<file path="src/rtl/sync_tx_arb_pkg.sv">
// Shared types and sizing helpers for the synchronizer-channel transmit arbiter.
package sync_tx_arb_pkg;

  typedef enum logic [1:0] {
    ST_IDLE = 2'd0,
    ST_HOLD = 2'd1,
    ST_GAP  = 2'd2
  } arb_state_e;

  // Width of a requester index; a single requester still needs one bit.
  function automatic int unsigned idx_w(input int unsigned n);
    return (n > 1) ? $clog2(n) : 1;
  endfunction

  // Width of the shared HOLD/GAP down-counter.
  function automatic int unsigned cnt_w(input int unsigned hold, input int unsigned gap);
    int unsigned m;
    m = (hold > gap) ? hold : gap;
    return (m > 1) ? $clog2(m) : 1;
  endfunction

endpackage

</file>
<file path="src/rtl/sync_tx_rr_pick.sv">
// Combinational round-robin picker: one-hot winner and its index, searching from
// last_grant_i+1 upward with wrap-around.
module sync_tx_rr_pick
  import sync_tx_arb_pkg::*;
#(
  parameter int unsigned NUM_REQ = 4,
  localparam int unsigned IDX_W = idx_w(NUM_REQ)
) (
  input  logic [NUM_REQ-1:0] req_valid_i,
  input  logic [IDX_W-1:0]   last_grant_i,
  output logic [NUM_REQ-1:0] onehot_o,
  output logic [IDX_W-1:0]   idx_o
);

  int               pos;
  logic [IDX_W-1:0] pos_idx;

  // Scan from farthest to nearest so the nearest valid requester wins last.
  always_comb begin
    onehot_o = '0;
    idx_o    = '0;
    pos      = 0;
    pos_idx  = '0;
    for (int k = int'(NUM_REQ); k >= 1; k--) begin
      pos = int'(last_grant_i) + k;
      if (pos >= int'(NUM_REQ)) pos = pos - int'(NUM_REQ);
      pos_idx = IDX_W'(pos);
      if (req_valid_i[pos_idx]) begin
        onehot_o          = '0;
        onehot_o[pos_idx] = 1'b1;
        idx_o             = pos_idx;
      end
    end
  end

endmodule

</file>
<file path="src/rtl/sync_tx_arbiter.sv">
// Round-robin arbiter sharing one bus synchronizer channel among NUM_REQ requesters.
// SYNC_TX_ARB_ACK_EN adds a tx_ack_i 4-phase handshake on top of the timed HOLD/GAP.
module sync_tx_arbiter
  import sync_tx_arb_pkg::*;
#(
  parameter int unsigned NUM_REQ     = 4,
  parameter int unsigned BUS_WIDTH   = 8,
  parameter int unsigned HOLD_CYCLES = 4,
  parameter int unsigned GAP_CYCLES  = 3,
  localparam int unsigned IDX_W = idx_w(NUM_REQ)
) (
  input  logic                         clk_i,
  input  logic                         rst_i,
  input  logic [NUM_REQ-1:0]           req_valid_i,
  input  logic [NUM_REQ*BUS_WIDTH-1:0] req_data_i,
  output logic [NUM_REQ-1:0]           req_ready_o,
  output logic [BUS_WIDTH-1:0]         tx_bus_o,
  output logic                         tx_enable_o,
  output logic [IDX_W-1:0]             grant_id_o,
  output logic                         busy_o
`ifdef SYNC_TX_ARB_ACK_EN
  ,
  input  logic                         tx_ack_i
`endif
);

  localparam int unsigned CNT_W = cnt_w(HOLD_CYCLES, GAP_CYCLES);
  localparam logic [CNT_W-1:0] HOLD_LOAD = CNT_W'(HOLD_CYCLES - 1);
  localparam logic [CNT_W-1:0] GAP_LOAD  = CNT_W'(GAP_CYCLES - 1);
  localparam logic [IDX_W-1:0] LAST_RST  = IDX_W'(NUM_REQ - 1);

  arb_state_e             state_q, state_d;
  logic [CNT_W-1:0]       cnt_q, cnt_d;
  logic [BUS_WIDTH-1:0]   tx_bus_q, tx_bus_d;
  logic                   tx_en_q, tx_en_d;
  logic                   busy_q, busy_d;
  logic [IDX_W-1:0]       grant_q, grant_d;
  logic [IDX_W-1:0]       last_q, last_d;
  logic [NUM_REQ-1:0]     pick_onehot;
  logic [IDX_W-1:0]       pick_idx;
  logic [BUS_WIDTH-1:0]   req_word [NUM_REQ];
  logic                   hold_done, gap_done;

  for (genvar gi = 0; gi < NUM_REQ; gi++) begin : g_word
    assign req_word[gi] = req_data_i[gi*BUS_WIDTH +: BUS_WIDTH];
  end

  sync_tx_rr_pick #(.NUM_REQ(NUM_REQ)) u_pick (
    .req_valid_i  (req_valid_i),
    .last_grant_i (last_q),
    .onehot_o     (pick_onehot),
    .idx_o        (pick_idx)
  );

`ifdef SYNC_TX_ARB_ACK_EN
  logic [1:0] ack_sync_q;
  logic       ack_s;

  // Two-flop synchronizer for the acknowledge level returned from the destination.
  always_ff @(posedge clk_i or posedge rst_i) begin
    if (rst_i) ack_sync_q <= '0;
    else       ack_sync_q <= {ack_sync_q[0], tx_ack_i};
  end

  assign ack_s     = ack_sync_q[1];
  assign hold_done = (cnt_q == '0) && ack_s;
  assign gap_done  = (cnt_q == '0) && !ack_s;
`else
  assign hold_done = (cnt_q == '0);
  assign gap_done  = (cnt_q == '0);
`endif

  // Next-state, counter, data capture; req_ready is the only combinational output.
  always_comb begin
    state_d     = state_q;
    cnt_d       = cnt_q;
    tx_bus_d    = tx_bus_q;
    tx_en_d     = tx_en_q;
    grant_d     = grant_q;
    last_d      = last_q;
    req_ready_o = '0;
    unique case (state_q)
      ST_IDLE: begin
        req_ready_o = rst_i ? '0 : pick_onehot;
        if (|req_valid_i) begin
          state_d  = ST_HOLD;
          cnt_d    = HOLD_LOAD;
          tx_bus_d = req_word[pick_idx];
          tx_en_d  = 1'b1;
          grant_d  = pick_idx;
          last_d   = pick_idx;
        end
      end
      ST_HOLD: begin
        if (hold_done) begin
          state_d = ST_GAP;
          cnt_d   = GAP_LOAD;
          tx_en_d = 1'b0;
        end else if (cnt_q != '0) begin
          cnt_d = cnt_q - 1'b1;
        end
      end
      ST_GAP: begin
        if (gap_done) begin
          state_d = ST_IDLE;
        end else if (cnt_q != '0) begin
          cnt_d = cnt_q - 1'b1;
        end
      end
      default: state_d = ST_IDLE;
    endcase
    busy_d = (state_d != ST_IDLE);
  end

  always_ff @(posedge clk_i or posedge rst_i) begin
    if (rst_i) begin
      state_q  <= ST_IDLE;
      cnt_q    <= '0;
      tx_bus_q <= '0;
      tx_en_q  <= 1'b0;
      busy_q   <= 1'b0;
      grant_q  <= '0;
      last_q   <= LAST_RST;
    end else begin
      state_q  <= state_d;
      cnt_q    <= cnt_d;
      tx_bus_q <= tx_bus_d;
      tx_en_q  <= tx_en_d;
      busy_q   <= busy_d;
      grant_q  <= grant_d;
      last_q   <= last_d;
    end
  end

  assign tx_bus_o    = tx_bus_q;
  assign tx_enable_o = tx_en_q;
  assign grant_id_o  = grant_q;
  assign busy_o      = busy_q;

endmodule

</file>
<file path="config.mk">
export PLATFORM = asap7
export DESIGN_NAME = sync_tx_arbiter
export DESIGN_NICKNAME = d
export VERILOG_FILES = /design/src/rtl/sync_tx_arb_pkg.sv /design/src/rtl/sync_tx_rr_pick.sv /design/src/rtl/sync_tx_arbiter.sv
export SDC_FILE = /design/constraint.sdc
export NUM_CORES = 1
export LEC_CHECK = 0
export BUFFER_PORTS_ARGS = -buffer_cell BUFx2_ASAP7_75t_R
export CORE_MARGIN = 3
export CORE_UTILIZATION = 50
export CORNER = TC
export CTS_CLUSTER_DIAMETER = 8
export DETAILED_ROUTE_END_ITERATION = 7
export HOLD_SLACK_MARGIN = 15.0
export PLACE_DENSITY_LB_ADDON = 0.3
export RECOVER_POWER = 50
export SYNTH_ARGS = -nofsm -noshare
export SYNTH_HDL_FRONTEND = slang
export SYNTH_SLANG_ARGS = --single-unit
</file>
<file path="constraint.sdc">
# times in ps, capacitances in fF
create_clock -name clk_i -period 775 [get_ports clk_i]
set_clock_uncertainty 10 [all_clocks]
set_input_delay 155 -clock clk_i [delete_from_list [all_inputs] [get_ports clk_i]]
set_output_delay 155 -clock clk_i [all_outputs]
set_load 2 [all_outputs]
</file>
<file path="asap7_excerpts/config.mk">
# Excerpt of asap7/config.mk
# The design's config.mk overrides what is set with ?=.
export DONT_USE_CELLS          = *x1p*_ASAP7* *xp*_ASAP7*
export DONT_USE_CELLS          += SDF* ICG*
export MIN_ROUTING_LAYER       ?= M2
export MIN_CLK_ROUTING_LAYER   ?= M4
export MAX_ROUTING_LAYER       ?= M7
</file>
<file path="asap7_excerpts/tech.lef">
# Excerpt of asap7/lef/asap7_tech_1x_201209.lef
LAYER M1
  TYPE ROUTING ;
  DIRECTION VERTICAL ;
  PITCH 0.036 ;
  WIDTH 0.018 ;
END M1
LAYER M2
  TYPE ROUTING ;
  DIRECTION HORIZONTAL ;
  WIDTH 0.018 ;
  PITCH 0.045 0.036 ;
END M2
LAYER M3
  TYPE ROUTING ;
  DIRECTION VERTICAL ;
  PITCH 0.036 ;
  WIDTH 0.018 ;
END M3
LAYER M4
  TYPE ROUTING ;
  DIRECTION HORIZONTAL ;
  PITCH 0.048 ;
  WIDTH 0.024 ;
END M4
LAYER M5
  TYPE ROUTING ;
  DIRECTION VERTICAL ;
  PITCH 0.048 ;
  WIDTH 0.024 ;
END M5
LAYER M6
  TYPE ROUTING ;
  DIRECTION HORIZONTAL ;
  PITCH 0.064 ;
  WIDTH 0.032 ;
END M6
LAYER M7
  TYPE ROUTING ;
  DIRECTION VERTICAL ;
  PITCH 0.064 ;
  WIDTH 0.032 ;
  TYPE ROUTING ;
  DIRECTION VERTICAL ;
END M7
# Excerpt of asap7/lef/asap7sc7p5t_28_R_1x_220121a.lef
SITE asap7sc7p5t
  CLASS CORE ;
  SIZE 0.054 BY 0.270 ;
END asap7sc7p5t
</file>
<file path="asap7_excerpts/setRC.tcl">
# Excerpt of asap7/setRC.tcl
# kohm/um and fF/um, for estimates until the routed wires are extracted.
set_layer_rc -layer M2 -resistance 4.62311E-02 -capacitance 1.84542E-01
set_layer_rc -layer M3 -resistance 3.63251E-02 -capacitance 1.53955E-01
set_layer_rc -layer M4 -resistance 2.03083E-02 -capacitance 1.89434E-01
set_layer_rc -layer M5 -resistance 1.93005E-02 -capacitance 1.71593E-01
set_layer_rc -layer M6 -resistance 1.18619E-02 -capacitance 1.76146E-01
set_layer_rc -layer M7 -resistance 1.25311E-02 -capacitance 1.47030E-01
set_wire_rc -signal -resistance 3.23151E-02 -capacitance 1.73323E-01
set_wire_rc -clock -resistance 5.13971E-02 -capacitance 1.44549E-01
</file>
<file path="asap7_excerpts/cells.lib">
/* Parts of the Liberty data used for synthesis and timing (excerpt, values as in the source). It
   holds, for a selection of cell families, the type with the most total area after synthesis (run
   1). It also covers part of the worst setup path after synthesis (run 1). Some of that path's arcs
   have their delay table, with only the index points near the path's slews and loads. Where several
   tables fit an arc's edges, the slowest sets its delay; tables that set no delay on this path are
   left out. Units and nominal conditions, the same in each file, are given once. Everything else is
   left out. */
/* asap7/lib/NLDM/asap7sc7p5t_AO_RVT_TT_nldm_211120.lib.gz */
library (asap7sc7p5t_AO_RVT_TT_nldm_211120) {
  delay_model : table_lookup;
  capacitive_load_unit (1,ff);
  leakage_power_unit : "1pW";
  time_unit : "1ps";
  voltage_unit : "1V";
  nom_temperature : 25;
  nom_voltage : 0.7;
  operating_conditions (PVT_0P7V_25C) {
    process : 1;
    temperature : 25;
    voltage : 0.7;
  }
  lu_table_template (delay_template_7x7_x1) {
    variable_1 : input_net_transition;
    variable_2 : total_output_net_capacitance;
  }
  cell (AO21x1_ASAP7_75t_R) {
    area : 0.08748;
    pin (Y) {
      direction : output;
      function : "(A1 * A2) + (B)";
      timing () {
        related_pin : "A1";
        timing_sense : positive_unate;
        timing_type : combinational;
        cell_rise (delay_template_7x7_x1) {
          index_1 ("10, 20, 40");
          index_2 ("0.72, 1.44");
          values ( \
            "17.9467, 21.2481", \
            "20.0007, 23.3056", \
            "23.2077, 26.5691" \
          );
        }
      }
    }
    pin (A1) {
      direction : input;
      capacitance : 0.556025;
    }
    pin (A2) {
      direction : input;
      capacitance : 0.57002;
    }
    pin (B) {
      direction : input;
      capacitance : 0.570737;
    }
  }
  cell (AO22x1_ASAP7_75t_R) {
    area : 0.13122;
    pin (Y) {
      direction : output;
      function : "(A1 * A2) + (B1 * B2)";
      timing () {
        related_pin : "B1";
        timing_sense : positive_unate;
        timing_type : combinational;
        when : "(!A1 * A2 * B2)";
        cell_rise (delay_template_7x7_x1) {
          index_1 ("5, 10");
          index_2 ("0.72, 1.44");
          values ( \
            "20.458, 24.0778", \
            "21.5785, 25.1825" \
          );
        }
      }
    }
    pin (A1) {
      direction : input;
      capacitance : 0.373286;
    }
    pin (A2) {
      direction : input;
      capacitance : 0.408576;
    }
    pin (B1) {
      direction : input;
      capacitance : 0.396932;
    }
    pin (B2) {
      direction : input;
      capacitance : 0.423442;
    }
  }
  cell (AO31x2_ASAP7_75t_R) {
    area : 0.23328;
    leakage_power () {
      value : 216.797;
    }
    pin (Y) {
      direction : output;
      function : "(A1 * A2 * A3) + (B)";
    }
    pin (A1) {
      direction : input;
      capacitance : 1.10756;
    }
    pin (A2) {
      direction : input;
      capacitance : 1.03094;
    }
    pin (A3) {
      direction : input;
      capacitance : 1.02065;
    }
    pin (B) {
      direction : input;
      capacitance : 0.911775;
    }
  }
}
/* asap7/lib/NLDM/asap7sc7p5t_INVBUF_RVT_TT_nldm_220122.lib.gz */
library (asap7sc7p5t_INVBUF_RVT_TT_nldm_211120) {
  lu_table_template (delay_template_7x7_x1) {
    variable_1 : input_net_transition;
    variable_2 : total_output_net_capacitance;
  }
  cell (BUFx2_ASAP7_75t_R) {
    area : 0.0729;
    pin (Y) {
      direction : output;
      function : "A";
      timing () {
        related_pin : "A";
        timing_sense : positive_unate;
        timing_type : combinational;
        cell_rise (delay_template_7x7_x1) {
          index_1 ("10, 20, 40");
          index_2 ("1.44, 2.88, 5.76, 11.52");
          values ( \
            "18.9382, 22.2233, 28.3809, 39.8884", \
            "22.2077, 25.515, 31.5351, 43.0399", \
            "27.6291, 31.04, 37.1229, 48.6769" \
          );
        }
      }
    }
    pin (A) {
      direction : input;
      capacitance : 0.534279;
    }
  }
  cell (INVx1_ASAP7_75t_R) {
    area : 0.04374;
    pin (Y) {
      direction : output;
      function : "!A";
      timing () {
        related_pin : "A";
        timing_sense : negative_unate;
        timing_type : combinational;
        cell_rise (delay_template_7x7_x1) {
          index_1 ("5, 10, 20");
          index_2 ("0.72, 1.44, 2.88, 5.76");
          values ( \
            "6.90715, 9.84125, 15.5755, 26.9756", \
            "8.69936, 11.6159, 17.3129, 28.738", \
            "11.5932, 15.2686, 21.1646, 32.4575" \
          );
        }
      }
    }
    pin (A) {
      direction : input;
      capacitance : 0.619928;
    }
  }
}
/* asap7/lib/NLDM/asap7sc7p5t_SEQ_RVT_TT_nldm_220123.lib */
library (asap7sc7p5t_SEQ_RVT_TT_nldm_220123) {
  cell (DFFASRHQNx1_ASAP7_75t_R) {
    area : 0.37908;
    leakage_power () {
      value : 288.555;
    }
    pin (QN) {
      direction : output;
      function : "IQN";
    }
    pin (CLK) {
      direction : input;
      capacitance : 0.462899;
    }
    pin (D) {
      direction : input;
      capacitance : 0.561679;
    }
    pin (RESETN) {
      direction : input;
      capacitance : 0.73979;
    }
    pin (SETN) {
      direction : input;
      capacitance : 1.07945;
    }
    ff (IQN,IQNN) {
      clear : "!SETN";
      clocked_on : "CLK";
      next_state : "!D";
      preset : "!RESETN";
    }
  }
}
/* asap7/lib/NLDM/asap7sc7p5t_SIMPLE_RVT_TT_nldm_211120.lib.gz */
library (asap7sc7p5t_SIMPLE_RVT_TT_nldm_211120) {
  lu_table_template (delay_template_7x7_x1) {
    variable_1 : input_net_transition;
    variable_2 : total_output_net_capacitance;
  }
  cell (AND2x2_ASAP7_75t_R) {
    area : 0.08748;
    leakage_power () {
      value : 149.786;
    }
    pin (Y) {
      direction : output;
      function : "(A * B)";
    }
    pin (A) {
      direction : input;
      capacitance : 0.483326;
    }
    pin (B) {
      direction : input;
      capacitance : 0.526322;
    }
  }
  cell (AND3x1_ASAP7_75t_R) {
    area : 0.08748;
    pin (Y) {
      direction : output;
      function : "(A * B * C)";
      timing () {
        related_pin : "C";
        timing_sense : positive_unate;
        timing_type : combinational;
        cell_rise (delay_template_7x7_x1) {
          index_1 ("5, 10, 20, 40");
          index_2 ("1.44, 2.88, 5.76");
          values ( \
            "27.0503, 33.5195, 45.324", \
            "28.0267, 34.4878, 46.3021", \
            "29.7683, 36.2138, 48.0218", \
            "32.7618, 39.3041, 51.1692" \
          );
        }
      }
    }
    pin (A) {
      direction : input;
      capacitance : 0.589755;
    }
    pin (B) {
      direction : input;
      capacitance : 0.553015;
    }
    pin (C) {
      direction : input;
      capacitance : 0.55229;
    }
  }
}
</file>
======== Yosys cells after proc, flatten, opt, wreduce, memory -nomap -nowiden ========
Cells that the tools add are included.
Widths: inputs -> output; s select.
operators by class
  add/sub/neg operators ................... 9
  order comparisons ....................... 13
  equal/unequal tests ..................... 5
  multiplexer cells ....................... 45
  bitwise gates (word level) .............. 1
  reduce and logical (&&, ||, !) cells .... 14
operator list
  operator             number
  $mux 2               15
  $mux 4               6
  $bmux 8 s2           1
  $mux 8               2
  $ge 3x3->1 const B   4
  $lt 2x3->1 const B   4
  $pmux 2 s3           2
  $mux 1               10
  $sub 2x1->2 const B  5
  $bmux 1 s2           4
  $demux 1 s2          4
  $ge 2x1->1 const B   4
  $add 2x2->3 const B  2
  $ne 2x2->1 const B   3
  $reduce_and 3->1     2
  $reduce_bool 2->1    3
  $add 2x3->4 const B  1
  $ge 4x3->1 const B   1
  $logic_and 1x1->1    4
  $logic_not 2->1      2
  $reduce_or 4->1      1
  $add 2x1->3 const B  1
  $not 2->3            1
  $reduce_bool 3->1    1
  4 further kinds      4
word-level totals
  flip-flop bits (word level) ............. 18
  bits of input ports ..................... 38
  output and inout port bits .............. 16
  word-level logic and storage cells ...... 94

======== Depth between registers and ports, before layout ========
Gate-level depths: netlist (run 1).
  depth after elaboration ................. 13
  gate-level depth with buffers ........... 8
  depth with buffers taken out ............ 5

======== Modules after synthesis ========
A second synthesis (run 1) with hierarchy kept.
second synthesis, totals
  cell total of the unflattened synthesis .. 153
  area, all modules ....................... 22.482 sq um
by module, submodules not included
  module           instances  cells each  area each (sq um)  seq. area each (sq um)
  sync_tx_arbiter  1          122         19.450             6.823
  sync_tx_rr_pick  1          31          3.033              0.000

======== Worst setup path before layout (run 1) ========
OpenSTA, ideal clock, no wires.
  kind .................................... input to output
  start point ............................. in req_valid_i[2]
  end point ............................... out req_ready_o[3]
  arrival ................................. 301.6 ps
  required time ........................... 610.0 ps
  slack ................................... 308.4 ps
  stages on the path ...................... 6
  path through ............................ INVx1 > BUFx2 > BUFx2 > AO21x1 > AO22x1 > AND3x1
between the ends
  cells in the longest elaborated chain, start to end .. 8
RTL lines
  element                       RTL line               source
  start, declared               sync_tx_arbiter.sv:14  input logic [NUM_REQ-1:0] req_valid_i,
  $bmux 1 s2                    sync_tx_rr_pick.sv:28  if (req_valid_i[pos_idx]) begin
  $mux 1 (implied by the code)  sync_tx_rr_pick.sv:28
  $mux 4 (3 in series)          sync_tx_rr_pick.sv:28
  $mux 4 *                      sync_tx_rr_pick.sv:28
  $mux 4 *                      sync_tx_arbiter.sv:84  req_ready_o = rst_i ? '0 : pick_onehot;
  $mux 4 *                      sync_tx_arbiter.sv:82  unique case (state_q)
  end, declared                 sync_tx_arbiter.sv:16  output logic [NUM_REQ-1:0] req_ready_o,
Mark *: on every way between the ends. The rest lies on a longest branch, timed or not. The select of a mux whose other input is x is not followed.

======== Worst setup path in the final report (run 1) ========
  start point ............................. in rst_i
  end point ............................... out req_ready_o[2]
between the ends
  cells in the longest elaborated chain, start to end .. 2
RTL lines
  element          RTL line               source
  start, declared  sync_tx_arbiter.sv:13  input logic rst_i,
  $mux 4           sync_tx_arbiter.sv:84
  $mux 4           sync_tx_arbiter.sv:82
No other way between the ends.

======== Use of the excerpt's cells after synthesis (run 1) ========
instances and area
  library cell      number  area of all instances (sq um)
  DFFASRHQNx1       18      6.823
  AO31x2            8       1.866
  AND2x2            20      1.750
  INVx1             30      1.312
  BUFx2             15      1.094
  AO21x1            8       0.700
  AND3x1            6       0.525
  AO22x1            1       0.131
  other types (21)  99      12.058
  all cells         205     26.259

======== Cell delays on the worst setup path before layout (run 1) ========
OpenSTA, ideal clock, no wires.
start of the path
  kind .................................... input to output
  arrival at the input port ............... 155.0 ps
arcs
  library cell  arc      edge in and out  input transition (ps)  output load (fF)  cell delay (ps)
  INVx1         A -> Y   fall -> rise     0.0                    1.46              8.2
  BUFx2         A -> Y   rise -> rise     14.5                   5.24              28.7
  BUFx2         A -> Y   rise -> rise     26.7                   7.61              37.1
  AO21x1        A1 -> Y  rise -> rise     37.0                   0.40              21.2
  AO22x1        B1 -> Y  rise -> rise     8.9                    0.55              20.5
  AND3x1        C -> Y   rise -> rise     11.9                   2.00              30.9
at the end point
  arrival ................................. 301.6 ps
  required time ........................... 610.0 ps
  slack ................................... 308.4 ps

==> flow_metrics.py, run 1 <==
metrics = {
    "min_path": {
        "hold_depth": 1,
        "hp-class": "flop to flop",
        "holdCritStartpoint": "grant_id_o[1]",
        "min_to": "grant_id_o[1]",
    },
    "floorplan": {
        "die_h_um": 13.2,
        "die-width_um": 13.2,
        "coreArea_um2": 48.5,
        "row_count": 25,
        "start_util": 0.542,
        "dieArea_um2": 175,
        "pin_count": 54,
    },
    "cts": {
        "cts_setup_buffers": 0,
        "holdBufCountCts": 0,
        "clk_latency_ps": 45,
        "clkTransAtPathRegs_ps": 30,
        "cts_buffer_depth": 2,
        "cts_buffers": 3,
        "cts-root-buf": "BUFx2",
        "cts_tree": "done",
        "post_cts_resized": 0,
        "clkSinkCount": 18,
        "h-tree-depth": 1,
    },
    "global_route": {
        "grt_max_degree": 36,
        "grt_pass1_vias": 1906,
        "grt_pass1_wl_um": 928,
        "grt.total_usage": 0.0402,
        "overflow": 0,
    },
    "timing": {
        "slew_headroom": 0.262,
        "min_period_ps": 508,
        "fin_setup_tns_ps": 0,
        "setup_violations": 0,
        "clock.fmax_mhz": 1970,
        "holdWs_ps": 46.6,
        "hold_viol": 0,
        "rsz0062_at_grt": "false",
        "setup_ws_ps": 267,
        "finalMaxSlewViolations": 0,
        "period_share": 0.655,
        "worstMarginPinSlew_ps": 236,
    },
    "drt": {
        "dr.pass1.iters": 4,
        "dr_wl_m3_um": 220,
        "drt_iter0_markers": 89,
        "vias": 2063,
        "totalWireLength_um": 597,
        "wl_m4_um": 97,
        "drc": 0,
        "via_per_inst": 6.68,
        "drt-m2-wl_um": 218,
        "drtAntennaViolNets": 0,
        "wl_per_cell_um": 1.93,
        "top_layer_used": "M5",
    },
    "worst_setup_path": {
        "crit_arrival_ps": 343,
        "critPathMaxFanout": 19,
        "slowest_stage": "INVx1",
        "crit_required_ps": 610,
        "r2r_end": "last_q[0]",
        "critPathMaxStageDelay_ps": 70,
        "start_kind": "input port",
        "path_cells": "BUFx2 -> INVx1 -> AND3x1 -> OA211x2 -> BUFx2",
        "r2r_setup_slack_ps": 336,
        "crit_top_cell": "BUFx2",
        "endpoint_kind": "output pin",
        "reg2regPathDepth": 5,
        "critPathKind": "input port to output pin",
        "r2r-start": "last_q[1]",
    },
    "synthesis": {
        "ys_top_cells_by_area": "DFFASRHQNx1, AO31x2, AOI221x1",
        "ys_ff_latch": 18,
        "synth_top_area_frac": 0.260,
        "synthCells": 205,
        "syn_area_per_cell_um2": 0.128,
        "async_reset_ff_frac": 1.00,
        "yosysWarningCount": 1,
        "syn_area_um2": 26.3,
        "ys_types": 29,
        "synthFlopType": "DFFASRHQNx1",
        "yosysSeqAreaShare": 0.260,
        "synth_area_leader_cell": "DFFASRHQNx1",
    },
    "layout": {
        "antenna_cells": 0,
        "drive_gt1_frac": 0.440,
        "post-route-util": 0.635,
        "syn_to_final_growth_pct": 17.2,
        "layout.nets": 298,
        "final_common_cell": "BUFx2",
        "final_cell_mix": "BUFx2, INVx1, AND2x2",
    },
    "status": {
        "status": "finished, final reports clean",
    },
    "power": {
        "worst_ir_drop_vdd_mv": 1.36,
        "p_leak_nw": 20.5,
        "p_per_area_mw_per_mm2": 6990,
    },
    "placed_design": {
        "globalplace.congestion": 0.520,
        "hpwl_um": 484,
        "place_ws_ps": 264,
        "portBuffers": 53,
    },
    "run": {
        "max-cap-violations": 0,
    },
}
through the flow:
step / total power [W] / cells / instance area, µm²
floorplan: 0.000186 / 222 / 27.0
global placement: 0.000199 / 305 / 30.4
detailed placement: 0.000200 / 305 / 30.4
CTS: 0.000216 / 309 / 30.8
global route: 0.000226 / 309 / 30.8
finish: 0.000215 / 309 / 30.8
per-layer routing:
layer | track usage | up-vias
M1 | - | 838
M2 | 0.0875 | 1078
M3 | 0.0587 | 123
M4 | 0.0249 | 24
M5 | 0.0301 | 0
M6 | 0 | 0
M7 | 0 | -
area by class of cell:
cell class                 count  area (µm²)
multi-input combinational    135        16.1
sequential                    18        6.82
inverter                      30        1.31
timing repair buffer          54        3.95
tie                           18       0.787
clock buffer                   4       0.394
fill                         281        17.7
tap                           50        1.46
synth_stat cells, drive strengths merged (5+ instances only):
cell	instances
AND3	6
AO21	8
AOI221	9
NOR2	14
AO31	8
OAI21	5
BUF	21
DFFASRHQN	18
OA21	5
OR4	8
AO222	8
AND4	16
OA211	11
INV	30
AND2	21
NAND2	5
critical path, delay by kind of cell:
kind / cells / cell delay (ps)
AO/OA/AOI/OAI: 1 / 31
AND/OR/NAND/NOR: 1 / 49
buffers and inverters: 3 / 106
registers in the layout (all words and copies together), names as in the netlist:
signal and flops:
busy_o 1, cnt_q 2, last_q 2, state_q 2
tx_bus_o 8, tx_enable_o 1, grant_id_o 2
power by group:
group          internal, W  total (W)  switching [W]
Sequential       0.0000477  0.0000680      0.0000204
Clock           0.00000831  0.0000168     0.00000844
Combinational    0.0000620   0.000130      0.0000684
how the worst max path moves through the flow:
stage / from / endpoint / slack (ps) / depth (start not counted)
finish: rst_i / req_ready_o[2] / 267 / 5
global route: rst_i / req_ready_o[2] / 255 / 5
CTS: rst_i / req_ready_o[2] / 264 / 5
detailed placement: rst_i / req_ready_o[2] / 264 / 5
global placement: rst_i / req_ready_o[2] / 265 / 5
floorplan: req_valid_i[2] / req_ready_o[3] / 308 / 6
cells by family after synthesis:
| logic type | count (synthesis) | share of synthesized area |
|---|---|---|
| AOI/OAI and AO/OA | 61 | 0.346 |
| buffers and inverters | 51 | 0.127 |
| DFF | 18 | 0.260 |
| other | 1 | 0.00167 |
| and+or+nand+nor | 74 | 0.265 |
No activity file was read; power rests on OpenSTA's default activity.
==> run 2, diff against run 1 <==
Settings changed: CORE_UTILIZATION 50 to 49.
Clock period 775 ps to 424 ps, I/O delays scaled along.
==> flow_metrics.py, run 2 (same netlist as run 1, synthesis figures left out) <==
metrics = {
    "status": {
        "status": "finished, final reports clean",
    },
    "drt": {
        "drc": 0,
        "totalWireLength_um": 638,
        "dr.pass1.iters": 4,
        "drt-m2-wl_um": 235,
        "drt_iter0_markers": 62,
        "wl_m4_um": 105,
        "via_per_inst": 6.80,
        "vias": 2162,
        "wl_per_cell_um": 2.01,
        "drtAntennaViolNets": 0,
        "dr_wl_m3_um": 239,
    },
    "floorplan": {
        "row_count": 26,
        "start_util": 0.513,
        "die-width_um": 13.3,
        "coreArea_um2": 51.2,
        "dieArea_um2": 177,
        "die_h_um": 13.3,
        "pin_count": 54,
    },
    "worst_setup_path": {
        "critPathMaxFanout": 12,
        "r2r-start": "last_q[1]",
        "crit_arrival_ps": 298,
        "r2r_end": "tx_bus_o[7]",
        "cp-startpoint": "last_q[1]",
        "endpoint_kind": "output pin",
        "crit_required_ps": 329,
        "start_kind": "flop",
        "critPathKind": "flop to output pin",
        "critPathCapture": "req_ready_o[3]",
        "r2r_setup_slack_ps": 53,
        "reg2regPathDepth": 6,
    },
    "global_route": {
        "grt_pass1_wl_um": 974,
        "grt_pass1_vias": 1869,
        "grt_max_degree": 20,
        "overflow": 0,
        "grt.total_usage": 0.0421,
    },
    "cts": {
        "cts_buffer_depth": 2,
        "cts_setup_buffers": 0,
        "cts_tree": "done",
        "cts-root-buf": "BUFx2",
        "cts_buffers": 3,
        "post_cts_resized": 0,
        "clkTransAtPathRegs_ps": 31,
        "holdBufCountCts": 0,
        "clk_latency_ps": 45,
        "h-tree-depth": 1,
        "clkSinkCount": 18,
    },
    "placed_design": {
        "globalplace.congestion": 0.539,
        "portBuffers": 53,
        "hpwl_um": 520,
    },
    "timing": {
        "min_period_ps": 393,
        "worstMarginPinSlew_ps": 111,
        "hold_viol": 0,
        "fin_setup_tns_ps": 0,
        "rsz0062_at_grt": "false",
        "clock.fmax_mhz": 2550,
        "period_share": 0.926,
        "setup_violations": 0,
        "finalMaxSlewViolations": 0,
        "slew_headroom": 0.655,
    },
    "layout": {
        "largest_register_ffs": 8,
        "layout.nets": 305,
        "final_common_cell": "BUFx2",
        "fill_cells": 320,
        "multi_input_area_um2": 16.1,
        "seqCellArea_um2": 6.82,
        "drive_gt1_frac": 0.455,
        "final_cell_mix": "BUFx2, INVx1, AND2x2",
        "antenna_cells": 0,
        "syn_to_final_growth_pct": 19.9,
    },
    "power": {
        "p_clk_frac": 0.077,
        "switching_share": 0.451,
        "worst_ir_drop_vdd_mv": 2.81,
        "intPower_w": 0.000221,
        "p_leak_nw": 21.4,
        "p_per_area_mw_per_mm2": 12800,
        "p_comb_frac": 0.633,
        "seq_power_share": 0.289,
        "switchingPower_w": 0.000181,
        "power_w": 0.000403,
    },
    "run": {
        "max-cap-violations": 0,
    },
    "min_path": {
        "hp-class": "flop to flop",
    },
}
==> run 2: cell count changes in the layout (fill, tap and decap cells not counted), sizes merged <==
| cell | change |
|---|---|
| BUF | +7 |
==> run 2: power groups by stage <==
stage	Clock (W)	Combinational, W	Sequential, W
after floorplan	0	0.000233	0.000108
after global placement	0	0.000255	0.000118
after detailed placement	0	0.000257	0.000118
after CTS	0.0000314	0.000257	0.000116
after global routing	0.0000330	0.000270	0.000119
final	0.0000311	0.000255	0.000117
==> run 2: cell type report <==
cell class / instances / share of cell area
tie cells: 18 / 0.0250
inverters: 30 / 0.0417
repair buffers: 61 / 0.146
clock buffers: 4 / 0.0125
well taps: 52 / 0.0481
flip-flops and latches: 18 / 0.217
multi-input cells: 135 / 0.510
==> run 2: worst min path at each step <==
stage	slack (ps)	cells past startpoint	to	start
2_1_floorplan	45	1	grant_id_o[1]	grant_id_o[1]
3_3_place_gp	47	1	grant_id_o[1]	grant_id_o[1]
3_5_place_dp	47	1	grant_id_o[1]	grant_id_o[1]
4_1_cts	46	1	grant_id_o[1]	grant_id_o[1]
5_1_grt	47	1	grant_id_o[1]	grant_id_o[1]
6_report	46	1	grant_id_o[1]	grant_id_o[1]
==> run 2: worst max-delay path, stage by stage, from the launching register on <==
cell	delay, ps
DFFASRHQNx1	98
INVx1	26
BUFx3	38
AO21x1	22
AO22x1	21
AND3x1	25
BUFx2	22
==> run 2: through the flow <==
step / hold slack, ps / util / worst slack, ps / instance area [µm²] / instances
6_report: 45.7 / 0.615 / 31.2 / 31.5 / 318
5_1_grt: 46.6 / 0.615 / 17.6 / 31.5 / 318
4_1_cts: 45.8 / 0.616 / 29.6 / 31.5 / 318
3_5_place_dp: 47.2 / 0.608 / 46.0 / 31.1 / 314
3_3_place_gp: 47.2 / 0.608 / 50.9 / 31.1 / 314
2_1_floorplan: 45.1 / - / 97.8 / 27.0 / 222
==> run 2: per-layer routing <==
layer | vias up | GRT usage | part of all wire
M7 | - | 0 | 0
M6 | 0 | 0 | 0
M5 | 0 | 0.0263 | 0.089
M4 | 32 | 0.0253 | 0.16
M3 | 160 | 0.0605 | 0.37
M2 | 1118 | 0.0980 | 0.37
M1 | 852 | - | -
==> run 3, diff against run 2 <==
Settings changed: ABC_AREA set to 1, CORE_UTILIZATION 49 to 50, TNS_END_PERCENT set to 50.
==> flow_metrics.py, run 3 <==
metrics = {
    "status": {
        "status": "finished, final reports clean",
    },
    "min_path": {
        "hold_depth": 2,
        "holdCritStartpoint": "tx_enable_o",
        "hp-class": "flop to flop",
        "min_to": "tx_enable_o",
    },
    "drt": {
        "via_per_inst": 5.91,
        "vias": 2258,
        "drt_iter0_markers": 48,
        "wl_per_cell_um": 1.86,
        "drtAntennaViolNets": 0,
        "drc": 0,
        "totalWireLength_um": 709,
        "dr.pass1.iters": 4,
    },
    "placed_design": {
        "portBuffers": 53,
        "globalplace.congestion": 0.555,
        "place_ws_ps": 31.0,
        "hpwl_um": 544,
        "place_area_um2": 32.9,
    },
    "worst_setup_path": {
        "r2r_end": "tx_bus_o[5]",
        "r2r-start": "last_q[0]",
        "critPathKind": "flop to output pin",
        "critPathMaxFanout": 5,
        "start_kind": "flop",
        "crit_arrival_ps": 323,
        "r2r_setup_slack_ps": 24,
        "endpoint_kind": "output pin",
        "cp-startpoint": "last_q[0]",
        "reg2regPathDepth": 13,
        "crit_required_ps": 329,
    },
    "layout": {
        "seqCellArea_um2": 6.82,
        "layout.nets": 369,
        "multi_input_area_um2": 17.8,
        "design_area_um2": 36.3,
        "final_common_cell": "BUFx2",
        "final_cell_mix": "BUFx2, OAI21x1, INVx1",
        "largest_register_ffs": 8,
        "antenna_cells": 0,
        "post-route-util": 0.693,
        "fill_cells": 295,
        "drive_gt1_frac": 0.352,
        "syn_to_final_growth_pct": 29.0,
    },
    "synthesis": {
        "synth_common_cells": "INVx1, OAI21x1, NAND2x1",
        "syn_area_per_cell_um2": 0.118,
        "ys_top_cells_by_area": "DFFASRHQNx1, OAI21x1, NAND2x1",
        "async_reset_ff_frac": 1.00,
        "synth_top_area_frac": 0.243,
        "yosysSeqAreaShare": 0.243,
        "synthFlopType": "DFFASRHQNx1",
        "synthCells": 239,
        "synth_area_leader_cell": "DFFASRHQNx1",
        "ys_ff_latch": 18,
        "syn_area_um2": 28.1,
        "ys_types": 30,
        "yosysWarningCount": 1,
    },
    "floorplan": {
        "pin_count": 54,
        "start_util": 0.537,
        "die_h_um": 13.5,
        "coreArea_um2": 52.3,
        "row_count": 26,
        "die-width_um": 13.5,
        "dieArea_um2": 182,
    },
    "timing": {
        "finalMaxSlewViolations": 0,
        "rsz0062_at_grt": "true",
        "setup_ws_ps": 5.82,
        "setup_violations": 0,
        "fin_setup_tns_ps": 0,
        "clock.fmax_mhz": 2390,
        "period_share": 0.986,
        "min_period_ps": 418,
        "worstMarginPinSlew_ps": 161,
        "slew_headroom": 0.497,
        "hold_viol": 0,
    },
    "power": {
        "power_w": 0.000724,
        "p_leak_nw": 26.3,
        "p_per_area_mw_per_mm2": 20000,
        "worst_ir_drop_vdd_mv": 4.77,
    },
    "global_route": {
        "overflow": 0,
        "grt_pass1_wl_um": 1010,
        "grt_max_degree": 19,
        "grt.total_usage": 0.0433,
        "grt_pass1_vias": 2105,
    },
    "cts": {
        "h-tree-depth": 1,
        "cts_buffer_depth": 2,
        "holdBufCountCts": 0,
        "cts_buffers": 3,
        "cts_tree": "done",
        "clkSinkCount": 18,
        "clkTransAtPathRegs_ps": 32,
        "clk_latency_ps": 45,
        "cts-root-buf": "BUFx2",
    },
    "run": {
        "max-cap-violations": 0,
    },
}
## run 3: cells by family after synthesis
logic type	count (synthesis)	synth area share
other	1	0.00156
AOI/OAI and AO/OA	69	0.276
buffers and inverters	55	0.139
DFF	18	0.243
xor gates and xnor gates	1	0.00622
and+or+nand+nor	95	0.335
## run 3: power by group
part | switching, W | total (W) | internal [W]
Clock | 0.0000156 | 0.0000308 | 0.0000152
Sequential | 0.0000130 | 0.000102 | 0.0000893
Combinational | 0.000358 | 0.000590 | 0.000233
## run 3: worst max-delay path by stage
stage	end	slack, ps	cells past startpoint
CTS	req_ready_o[1]	-5	10
global route	req_ready_o[0]	-9	10
global placement	req_ready_o[3]	33	10
detailed placement	req_ready_o[3]	31	10
floorplan	req_ready_o[3]	70	9
finish	req_ready_o[0]	6	9
## run 3: critical path: stages (launching register included)
cell and delay, ps:
DFFASRHQNx1 68, BUFx4 38, NAND2x1 20, AOI21x1 21, NOR2x1 19, OR3x1 31
AO21x1 23, AO21x1 22, AOI21x1 12, BUFx3 22
## run 3: repair_timing
action                                  4_1_cts  5_1_grt
setup buffers                                 7       14
pin swaps                                     1       11
gates resized for setup                       6       22
cloned                                        0        1
hold endpoints to repair                      0        0
endpoints found under the setup margin        4        4
## run 3: through the flow
step	std cells	hold slack, ps
6_report	382	58.1
5_1_grt	382	60.0
4_1_cts	367	58.1
3_5_place_dp	356	59.4
3_3_place_gp	356	58.7
2_1_floorplan	256	65.7
## run 3: cell type report
| type | instances | area share |
|---|---|---|
| timing repair buffer | 79 | 0.184 |
| clock buffer | 4 | 0.0109 |
| inverter | 46 | 0.0627 |
| tap | 52 | 0.0418 |
| multi-input combinational | 165 | 0.491 |
| tie | 18 | 0.0217 |
| sequential | 18 | 0.188 |
## run 3: per-layer routing
layer | vias to the layer above | global-route usage | wire length, µm
M7 | - | 0 | 0
M3 | 140 | 0.0837 | 331
M4 | 31 | 0.0476 | 144
M6 | 0 | 0 | 0
M1 | 913 | - | -
M2 | 1174 | 0.0739 | 208
M5 | 0 | 0.00799 | 25
